[src/rtl/pipe_ctrl_pkg.sv]
// pipe_ctrl_pkg: state encodings, stall causes and register-zero constant for pipeline_controller
package pipe_ctrl_pkg;
  typedef enum logic [1:0] {
    S_RUN        = 2'd0,
    S_LOAD_STALL = 2'd1,
    S_FLUSH      = 2'd2,
    S_MEM_WAIT   = 2'd3
  } state_e;
  typedef enum logic [1:0] {
    C_NONE   = 2'd0,
    C_MEM    = 2'd1,
    C_BRANCH = 2'd2,
    C_LOAD   = 2'd3
  } cause_e;
  localparam logic [4:0] REG_ZERO = 5'd0;
endpackage

[src/rtl/load_use_detect.sv]
// load_use_detect: flags a load in EX whose non-zero destination is read by the instruction in ID
module load_use_detect
  import pipe_ctrl_pkg::*;
(
  input  logic       ex_mem_read,
  input  logic [4:0] ex_rt,
  input  logic [4:0] id_rs,
  input  logic [4:0] id_rt,
  input  logic       id_uses_rt,
  output logic       hazard
);
  assign hazard = ex_mem_read & (ex_rt != REG_ZERO) & ((ex_rt == id_rs) | (id_uses_rt & (ex_rt == id_rt)));
endmodule

[src/rtl/pipeline_controller.sv]
// pipeline_controller: 5-stage hazard/stall/flush control; `PIPE_CTRL_PERF_EN adds stall_cycles/flush_events counters
module pipeline_controller
  import pipe_ctrl_pkg::*;
#(
  parameter int unsigned MAX_WAIT = 16
) (
  input  logic       clk,
  input  logic       rst,
  input  logic [4:0] id_rs,
  input  logic [4:0] id_rt,
  input  logic       id_uses_rt,
  input  logic       ex_mem_read,
  input  logic [4:0] ex_rt,
  input  logic       mem_branch_taken,
  input  logic       mem_access,
  input  logic       mem_ready,
  output logic       pc_write_en,
  output logic       pc_sel_branch,
  output logic       if_id_write_en,
  output logic       id_ex_write_en,
  output logic       ex_mem_write_en,
  output logic       mem_wb_write_en,
  output logic       if_id_flush,
  output logic       id_ex_flush,
  output logic       ex_mem_flush,
  output logic       mem_wb_flush,
  output logic [1:0] ctrl_state,
  output logic       mem_timeout
`ifdef PIPE_CTRL_PERF_EN
  ,
  output logic [31:0] stall_cycles,
  output logic [31:0] flush_events
`endif
);
  localparam logic [7:0] MW = 8'(MAX_WAIT);
  state_e state_q, state_d;
  cause_e cause;
  logic [7:0] wait_q, wait_d;
  logic timeout_q, timeout_d;
  logic hazard, hold;
  load_use_detect u_lud (
    .ex_mem_read(ex_mem_read),
    .ex_rt      (ex_rt),
    .id_rs      (id_rs),
    .id_rt      (id_rt),
    .id_uses_rt (id_uses_rt),
    .hazard     (hazard)
  );
  assign hold = (state_q == S_MEM_WAIT) ? !mem_ready : mem_access & !mem_ready;
  always_comb begin
    state_d   = S_RUN;
    wait_d    = '0;
    timeout_d = timeout_q;
    cause     = C_NONE;
    if (hold) begin
      cause     = C_MEM;
      state_d   = S_MEM_WAIT;
      wait_d    = (state_q != S_MEM_WAIT) ? 8'd1 : (wait_q == 8'hff) ? wait_q : wait_q + 8'd1;
      timeout_d = timeout_q | ((state_q == S_MEM_WAIT) & (wait_q == MW));
    end else if (mem_branch_taken & (state_q != S_FLUSH)) begin
      cause   = C_BRANCH;
      state_d = S_FLUSH;
    end else if (hazard & (state_q != S_LOAD_STALL)) begin
      cause   = C_LOAD;
      state_d = S_LOAD_STALL;
    end
  end
  assign pc_write_en     = !(rst | (cause == C_MEM) | (cause == C_LOAD));
  assign if_id_write_en  = pc_write_en;
  assign id_ex_write_en  = !(rst | (cause == C_MEM));
  assign ex_mem_write_en = id_ex_write_en;
  assign mem_wb_write_en = !rst;
  assign if_id_flush     = rst | (cause == C_BRANCH);
  assign id_ex_flush     = rst | (cause == C_BRANCH) | (cause == C_LOAD);
  assign ex_mem_flush    = if_id_flush;
  assign mem_wb_flush    = rst | (cause == C_MEM);
  assign pc_sel_branch   = !rst & (cause == C_BRANCH);
  assign ctrl_state      = state_q;
  assign mem_timeout     = timeout_q;
  always_ff @(posedge clk) begin
    if (rst) begin
      state_q   <= S_RUN;
      wait_q    <= '0;
      timeout_q <= 1'b0;
    end else begin
      state_q   <= state_d;
      wait_q    <= wait_d;
      timeout_q <= timeout_d;
    end
  end
`ifdef PIPE_CTRL_PERF_EN
  logic [31:0] stall_q, flush_q;
  always_ff @(posedge clk) begin
    stall_q <= rst ? '0 : stall_q + {31'd0, !pc_write_en};
    flush_q <= rst ? '0 : flush_q + {31'd0, cause == C_BRANCH};
  end
  assign stall_cycles = stall_q;
  assign flush_events = flush_q;
`endif
endmodule

[config.mk]
export PLATFORM = ihp-sg13g2
export DESIGN_NAME = pipeline_controller
export DESIGN_NICKNAME = d
export VERILOG_FILES = /design/src/rtl/pipe_ctrl_pkg.sv /design/src/rtl/load_use_detect.sv /design/src/rtl/pipeline_controller.sv
export SDC_FILE = /design/constraint.sdc
export NUM_CORES = 1
export LEC_CHECK = 0
export ABC_AREA = 1
export BUFFER_PORTS_ARGS = -buffer_cell sg13g2_buf_2
export CAP_MARGIN = 20
export CORE_AREA = 20 20 83 86
export CTS_BUF_LIST = sg13g2_buf_2 sg13g2_buf_4 sg13g2_buf_8
export DETAILED_ROUTE_END_ITERATION = 16
export DIE_AREA = 0 0 103 106
export SLEW_MARGIN = 40
export SYNTH_ARGS = -nofsm -noshare
export SYNTH_HDL_FRONTEND = slang
export SYNTH_SLANG_ARGS = --single-unit
[constraint.sdc]
create_clock -name clk -period 0.8 [get_ports clk]
set_input_delay 0 -clock clk [delete_from_list [all_inputs] [get_ports clk]]
set_output_delay 0 -clock clk [all_outputs]
set_load 0.02 [all_outputs]
==> metrics.yaml, run 1 <==
power:
  power_mw: 1.20
  power.leakage_nw: 113
  cellPowerDensity_nw_per_um2: 547
  max-vdd-ir-drop_v: 0.00500
sta:
  max_freq_mhz: 1030
  rsz0062_at_grt: "true"
  setup_viol: 18
  finalWorstSetupSlack_ns: -0.170
  post-route-min-period_ns: 0.970
  fanout_violations: 0
  relSlewSlack_pct: 93.0
  hold_viol: 0
  drv_slew: 0
  timing.hold.ws_ns: 0.0554
  clock_skew_ns: 0.00514
  tightest_slew_ns: 0.177
  min_period_over_period_pct: 121
min_path:
  hold_depth: 4
  min_path_type: "input pin to flip-flop"
grt:
  gr-max-usage-layer: "Metal2"
  grt_max_degree: 7
  antenna_found_initial: 0
  grt_first_pass_wirelength_mm: 5.20
  grt_pass1_vias: 881
  use_metal2_pct: 12.1
  track_usage_pct: 4.32
  grt_use_metal3_pct: 6.09
  grt-ovfl-total: 0
  metal4_usage_pct: 0
die:
  taps: 0
  fp.dieArea_um2: 10900
  row_count: 16
  die_y_um: 106
  core_area_um2: 3770
  chipWidth_um: 103
  ios: 35
  start_util_pct: 36.7
finish:
  fillCellCount: 207
  final_nets: 206
  area_growth_pct: 58.3
  drive_gt1_share_pct: 38.8
  post-route-util_pct: 58.1
  insertedDiodeCount: 0
  stdcell_count: 183
drt:
  wl_metal4_um: 57
  drtAntennaViolNets: 0
  drt_wl_total_mm: 3.35
  firstDrtPassIters: 4
  via_count: 857
  dr_wl_metal3_mm: 1.28
  post-route-drc-count: 0
  drt_iter0_markers: 26
  drt-metal2-wl_mm: 2.01
  wl_per_cell_um: 18.3
  avgViaCountPerCell: 4.68
setup_path:
  r2r_cells: 7
  critical_path_arrival_ns: 1.02
  crit_type: "flip-flop to flip-flop"
  worstSetupStartpointType: "flip-flop"
  cp.required_ns: 0.85
  timing.critical_path.to_type: "flip-flop"
  critPathLaunch: "wait_q[3]"
  crit_fanout: 4
  rrSetupSlack_ns: -0.17
  worstSetupEndpoint: "wait_q[0]"
  r2r-start: "wait_q[3]"
  rr_endpoint: "wait_q[0]"
yosys:
  yosys_most_used_dff: "dfrbpq_1"
  ys_ff_latch: 11
  synth.largest_area_cell: "dfrbpq_1"
  synth.top_cells.by_count: "22 x inv_1, 16 x nand2_1, 15 x a21oi_1"
  synth_area_um2: 1380
  synthTopCellsByArea: "dfrbpq_1 39%, xnor2_1 10%, a21oi_1 9.8%"
  synth_top_area_share_pct: 38.9
  yosys_warnings: 1
  synth_cells: 109
  syn_area_per_cell_um2: 12.7
  ys_types: 18
  synth_most_common_cell: "inv_1"
  yosysSeqAreaShare_pct: 38.9
clock_network:
  clock_path_buffers: 2
  numCtsBuffers: 3
  cts_tree: "done"
  clk_pin_slew_worst_paths_ns: 0.07
  clock_latency_ns: 0.17
  cts_root_buf: "buf_2"
  htree_num_levels: 1
  cts.sinks: 11
status:
  status: "finished, violations left"
  violations: "setup timing"
placement:
  dp_slack_ns: -0.0852
  gp_congestion: 0.566
  io_buffers: 34
  dpl.hpwl_mm: 2.72
  dpl.cell_count: 165
run:
  cap_violations: 0
[power breakdown]
part | total, mW | internal, mW | switching (mW)
Clock | 0.197 | 0.0788 | 0.119
Combinational | 0.247 | 0.128 | 0.118
Sequential | 0.755 | 0.749 | 0.00586
[state kept, by name, summed over array words and instances, names as in the netlist]
signal / flops
wait_q: 8
ctrl_state: 2
mem_timeout: 1
[kinds of logic after synthesis]
kind of cell	count (synthesis)	share of synthesized area, %
buffers and inverters	26	10.7
AO/OA/AOI/OAI	17	11.1
flip-flops	11	38.9
XOR/XNOR	12	12.6
AND/OR/NAND/NOR	42	26.1
other	1	0.524
[layout by cell type, fill, tap and decap left out, drive strengths merged]
cell / Yosys / layout
a21oi: 15 / 15
dfrbpq: 11 / 11
nand2b: 1 / 1
nand2: 20 / 20
tiehi: 1 / 11
inv: 23 / 24
buf: 3 / 65
nor2: 9 / 9
nand3: 3 / 3
xor2: 2 / 2
o21ai: 2 / 2
nor4: 2 / 2
nor2b: 2 / 2
nor3: 5 / 5
dlygate4sd3: 0 / 1
xnor2: 10 / 10
[stage by stage]
step                area [um2]  setup TNS, ns
floorplan                 1490         -0.325
finish                    2190          -1.94
CTS                       2030          -1.34
detailed placement        1880         -0.517
global route              2190          -3.22
global placement          1880         -0.161
[worst max-delay path, stage by stage (launching register included)]
cell and delay (ns):
dfrbpq_1 0.20, inv_1 0.05, nor3_2 0.11, nand2_2 0.08, nor3_2 0.17, buf_1 0.11, nand3_1 0.06, a21oi_1 0.07
[repair_timing]
action | 4_1_cts | 5_1_grt
setup buffers | 7 | 7
endpoints found under the hold margin | 3 | 0
pin swaps | 4 | 9
setup endpoints to repair | 15 | 18
hold buffers | 1 | 0
gates resized for setup | 9 | 15
[final cells by class]
type	count	area, um2	share of cell area [%]
Multi-Input combinational cell	71	762	34.8
Timing Repair Buffer	63	635	29.0
Sequential cell	11	546	24.9
Inverter	23	136	6.21
Tie cell	11	79.8	3.64
Clock buffer	3	27.2	1.24
Clock inverter	1	5.44	0.248
[how the worst min path moves through the flow]
stage / to / slack [ns] / start
after global placement: mem_timeout / 0.16 / rst
after CTS: mem_timeout / 0.06 / mem_ready
after floorplan: ex_mem_write_en / 0.05 / rst
final: mem_timeout / 0.06 / mem_ready
after global routing: mem_timeout / 0.06 / mem_ready
after detailed placement: mem_timeout / 0.17 / rst
[routing by layer]
layer / vias up / part of all wire, %
Metal2: 362 / 60
Metal4: 0 / 1.7
Metal1: 477 / -
Metal5: - / 0
Metal3: 18 / 38
No activity file was read; power rests on OpenSTA's default activity.
==> run 2, diff against run 1 <==
CORE_AREA = 18 18 81 84   (was 20 20 83 86)
DIE_AREA = 0 0 99 102   (was 0 0 103 106)
SETUP_SLACK_MARGIN = 0.4   (was default)
SLEW_MARGIN = 20   (was 40)
==> run 2 against run 1 <==
The flow still finishes with violations (setup timing). Critical path depth shrank 1. Fmax shrank 1.2%. Non-clock buffer count increased by 2. Clock power hardly changed. Flip-flop and latch count stayed put. Worst setup slack got worse by 0.011 ns. Register-to-register slack barely moved. Die area decreased by 7.5%. First-iteration DRC count up 46%. Core utilization hardly changed. Worst hold slack lost 0.051 ns. Clock-buffer cell count is the same. Largest cell class unchanged. Highest routed layer unchanged.
==> metrics.yaml, run 2 (synthesized netlist as in run 1, its figures left out) <==
status:
  status: "finished, violations left"
  violations: "setup timing"
grt:
  grt_max_degree: 7
  grt_first_pass_wirelength_mm: 4.92
  track_usage_pct: 4.42
  grt_pass1_vias: 804
  antenna_found_initial: 0
  grt-ovfl-total: 0
clock_network:
  numCtsBuffers: 3
  cts_root_buf: "buf_2"
  cts.sinks: 11
  htree_num_levels: 1
  cts_tree: "done"
  clk_pin_slew_worst_paths_ns: 0.07
  clock_path_buffers: 2
  clock_latency_ns: 0.17
placement:
  placed_cell_area_um2: 1900
  gp_congestion: 0.455
  io_buffers: 34
  dpl.hpwl_mm: 2.55
sta:
  relSlewSlack_pct: 92.6
  fanout_violations: 0
  rsz0062_at_grt: "true"
  clock_skew_ns: 0.00414
  setup_viol: 19
  hold_viol: 0
  tightest_slew_ns: 0.185
  timing.hold.ws_ns: 0.00404
  finalWorstSetupSlack_ns: -0.182
  post-route-min-period_ns: 0.982
  min_period_over_period_pct: 123
  drv_slew: 0
  max_freq_mhz: 1020
  setup-tns-final_ns: -2.18
die:
  row_count: 17
  start_util_pct: 34.5
  ios: 35
  taps: 0
  die_y_um: 102
  core_area_um2: 4010
  fp.dieArea_um2: 10100
  chipWidth_um: 99
finish:
  largest_register_ffs: 8
  final_cell_mix: "31 x buf_2, 24 x buf_1, 16 x inv_1"
  drive_gt1_share_pct: 44.3
  top_register: "wait_q"
  fin_area_um2: 2330
  fillCellCount: 237
  area_growth_pct: 68.3
  insertedDiodeCount: 0
  multi_input_area_um2: 778
  final_common_cell: "buf_2"
  final_nets: 208
  seq_area_um2: 550
min_path:
  hold_start: "rst"
  min_path_type: "input pin to flip-flop"
  whs_endpoint: "ctrl_state[0]"
  hold_depth: 2
setup_path:
  rrSetupSlack_ns: -0.18
  crit_slowest_cell: "dfrbpq_2"
  rr_endpoint: "wait_q[5]"
  cp_cell_sequence: "nand2_2, nor3_2, nand2_2, nor3_2, nand2_2, a21oi_1"
  timing.critical_path.to_type: "flip-flop"
  critical_path_arrival_ns: 1.03
  r2r-start: "wait_q[0]"
  path_common_cell: "nand2_2"
  r2r_cells: 6
  cp.required_ns: 0.85
  worstSetupStartpointType: "flip-flop"
  slowest_delay_ns: 0.20
  crit_fanout: 5
  crit_type: "flip-flop to flip-flop"
power:
  comb_power_share_pct: 22.7
  cellPowerDensity_nw_per_um2: 527
  clkPwrFrac_pct: 15.8
  seq_power_share_pct: 61.5
  power.leakage_nw: 120
  max-vdd-ir-drop_v: 0.00300
  netSwitchingPower_mw: 0.245
  p_int_mw: 0.981
  switching_share_pct: 20.0
drt:
  drt_wl_total_mm: 3.39
  firstDrtPassIters: 4
  wl_per_cell_um: 18.3
  drtAntennaViolNets: 0
  post-route-drc-count: 0
  drt_iter0_markers: 38
  avgViaCountPerCell: 4.63
  drt-metal2-wl_mm: 2.09
  via_count: 857
  dr_wl_metal3_mm: 1.27
  wl_metal4_um: 30
run:
  cap_violations: 0
run 2: cell count changes in the layout (fill, tap and decap cells not counted), sizes merged:
cell | before | now
dlygate4sd3 | 1 | 0
buf | 65 | 68
run 2: repair_timing:
item	CTS	global route
endpoints found under the hold margin	3	3
gates resized for setup	15	20
setup endpoints to repair	23	23
pin swaps	4	11
setup buffers	15	4
run 2: worst max path at each step:
| stage | startpoint | endpoint | cells after the start |
|---|---|---|---|
| final | wait_q[0] | wait_q[5] | 6 |
| after global routing | wait_q[0] | wait_q[5] | 6 |
| after CTS | ctrl_state[1] | pc_write_en | 7 |
| after detailed placement | wait_q[2] | wait_q[6] | 7 |
| after global placement | wait_q[0] | wait_q[5] | 6 |
| after floorplan | wait_q[0] | wait_q[2] | 6 |
run 2: cell type report:
type                    instances  share of cell area [%]
clock inverters                 1                   0.234
inverters                      23                    6.62
repair buffers                 65                    31.5
clock buffers                   3                    1.17
multi-input cells              71                    33.4
tie cells                      11                    3.43
flip-flops and latches         11                    23.6
run 2: layer usage:
layer	GRT usage, %	up-vias	part of all wire (%)
Metal5	0	-	0
Metal4	0	0	0.88
Metal3	6.17	8	37
Metal2	12.1	365	62
Metal1	-	484	-
run 2: power by group through the flow:
stage / combinational [mW] / sequential, mW / clock (mW)
detailed placement: 0.193 / 0.768 / 0
finish: 0.278 / 0.755 / 0.194
CTS: 0.237 / 0.753 / 0.204
floorplan: 0.105 / 0.772 / 0
global placement: 0.191 / 0.768 / 0
global route: 0.299 / 0.753 / 0.224
run 2: through the flow:
stage | worst slack [ns] | total power [mW] | std cells | util, %
4_1_cts | -0.101 | 1.19 | 181 | 54.2
5_1_grt | -0.252 | 1.28 | 185 | 58.1
3_3_place_gp | -0.0342 | 0.959 | 162 | 47.3
2_1_floorplan | -0.0490 | 0.877 | 119 | -
6_report | -0.182 | 1.23 | 185 | 58.1
3_5_place_dp | -0.0643 | 0.961 | 162 | 47.3
run 2: critical path, delay by kind of cell (launching register included):
kind / cells / cell delay (ns)
AO/OA/AOI/OAI: 1 / 0.09
flip-flops: 1 / 0.20
AND/OR/NAND/NOR: 5 / 0.57
==> run 3, diff against run 2 <==
ABC_AREA = default   (was 1)
==> run 3 against run 2 <==
The flow finishes with violations (hold timing, setup timing). Final cell count is 7.6% lower. Clock power about the same. Critical endpoint is now pc_write_en. Flip-flop and latch count unchanged. Wire length increased by 0.44%. Clock-buffer cell count unchanged. Sequential power about the same. Global-route usage grew 0.29 points. Combinational power shrank 8.6%. Non-clock buffer count up 8. Highest routed layer unchanged. Final area shrank 6.2%.
==> metrics.yaml, run 3 <==
status:
  status: "finished, violations left"
  violations: "hold timing, setup timing"
yosys:
  synth.top_cells.by_count: "11 x dfrbpq_1, 11 x nor2_1, 9 x xor2_1"
  synth_cells: 87
  syn_area_per_cell_um2: 14.5
  yosys_most_used_dff: "dfrbpq_1"
  synth_area_um2: 1260
  yosysSeqAreaShare_pct: 42.8
  synth.largest_area_cell: "dfrbpq_1"
  synthTopCellsByArea: "dfrbpq_1 43%, xor2_1 10%, nor2_1 6.3%"
  synth_top_area_share_pct: 42.8
  ys_ff_latch: 11
  yosys_warnings: 1
  ys_types: 22
setup_path:
  timing.critical_path.to_type: "primary output"
  crit_fanout: 3
  cp.required_ns: 0.80
  critical_path_arrival_ns: 1.01
  crit_type: "flip-flop to primary output"
  worstSetupStartpointType: "flip-flop"
grt:
  grt_pass1_vias: 819
  antenna_found_initial: 0
  grt_first_pass_wirelength_mm: 5.10
  grt_max_degree: 7
  grt-ovfl-total: 0
  track_usage_pct: 4.71
sta:
  clock_skew_ns: 0.00156
  drv_slew: 0
  relSlewSlack_pct: 94.0
  fanout_violations: 0
  finalWorstSetupSlack_ns: -0.210
  rsz0062_at_grt: "true"
  post-route-min-period_ns: 1.01
  hold_viol: 1
  tightest_slew_ns: 0.150
  max_freq_mhz: 991
  setup_viol: 20
  min_period_over_period_pct: 126
  timing.hold.ws_ns: -0.00233
drt:
  avgViaCountPerCell: 4.95
  drt_wl_total_mm: 3.41
  post-route-drc-count: 0
  drt_iter0_markers: 60
  drtAntennaViolNets: 0
  wl_per_cell_um: 19.9
  firstDrtPassIters: 4
  via_count: 846
die:
  die_y_um: 102
  row_count: 17
  taps: 0
  chipWidth_um: 99
  fp.dieArea_um2: 10100
  start_util_pct: 31.4
  core_area_um2: 4010
  ios: 35
placement:
  placed_cell_area_um2: 1790
  io_buffers: 34
  dpl.hpwl_mm: 2.53
  gp_congestion: 0.590
  dp_slack_ns: -0.0455
clock_network:
  clk_pin_slew_worst_paths_ns: 0.07
  cts_root_buf: "buf_2"
  clock_latency_ns: 0.16
  clock_path_buffers: 2
  numCtsBuffers: 3
  cts.sinks: 11
  htree_num_levels: 1
  cts_tree: "done"
finish:
  area_growth_pct: 73.6
  final_nets: 194
  largest_register_ffs: 8
  final_common_cell: "buf_2"
  fin_area_um2: 2190
  final_cell_mix: "35 x buf_2, 29 x buf_1, 11 x tiehi"
  drive_gt1_share_pct: 40.4
  insertedDiodeCount: 0
  top_register: "wait_q"
power:
  power.leakage_nw: 124
  max-vdd-ir-drop_v: 0.00559
  cellPowerDensity_nw_per_um2: 549
min_path:
  min_path_type: "input pin to flip-flop"
run:
  cap_violations: 0
## run 3: repair_timing
| item | CTS | global route |
|---|---|---|
| resized for setup | 22 | 7 |
| pin swaps | 20 | 9 |
| endpoints found under the hold margin | 3 | 2 |
| endpoints found under the setup margin | 23 | 23 |
| setup buffers | 14 | 5 |
## run 3: critical path, stage by stage (launching register included)
cell and delay, ns:
dfrbpq_2 0.21, inv_2 0.04, o21ai_1 0.12, nand4_1 0.14, or2_1 0.14, and2_2 0.10
buf_2 0.10
## run 3: where the power goes
part,total (mW),internal [mW],switching [mW]
sequential,0.753,0.749,0.00411
combinational,0.254,0.139,0.115
clock,0.193,0.0788,0.114
## run 3: final cells by class
class | instances | area (um2)
Clock buffer | 3 | 27.2
Clock inverter | 1 | 5.44
Fill cell | 249 | 1820
Inverter | 8 | 47.2
Multi-Input combinational cell | 64 | 722
Sequential cell | 11 | 548
Tie cell | 11 | 79.8
Timing Repair Buffer | 73 | 757
## run 3: path summary, 6_finish.rpt
path                                    start            end  slack (ns)  cells after the start
worst max-delay path            ctrl_state[1]    pc_write_en       -0.21                      6
worst min-delay path                      rst  ctrl_state[1]      -0.002                      2
worst max register to register  ctrl_state[1]  ctrl_state[0]       -0.10                      6
worst min register to register    mem_timeout    mem_timeout        0.32                      2
## run 3: cell families (layout without fill, tap and decap cells)
| group | after synthesis | count (layout) | share of synthesized area (%) |
|---|---|---|---|
| buffers and inverters | 11 | 85 | 5.33 |
| AOI/OAI and AO/OA | 13 | 13 | 9.51 |
| DFF | 11 | 11 | 42.8 |
| and+or+nand+nor | 39 | 39 | 28.0 |
| other | 1 | 11 | 0.576 |
| xor gates and xnor gates | 12 | 12 | 13.8 |
## run 3: per-stage QoR
step                setup TNS, ns  cells  hold WS, ns  total power [mW]  util (%)
finish                      -1.95    171     -0.00233              1.20      54.5
CTS                         -1.56    166     -0.00774              1.20      52.6
floorplan                  -0.252     97       0.0455             0.865         -
global placement          -0.0857    148        0.163             0.946      44.6
global route                -3.51    171     -0.00825              1.25      54.5
detailed placement         -0.230    148        0.164             0.950      44.6
## run 3: metal layers
metal,vias to the layer above,share of wire [%],wire length [um],track usage (%)
Metal5,-,0,0,0
Metal4,0,2.9,100,0
Metal3,21,41,1410,7.17
Metal2,367,56,1900,12.2
Metal1,458,-,-,-
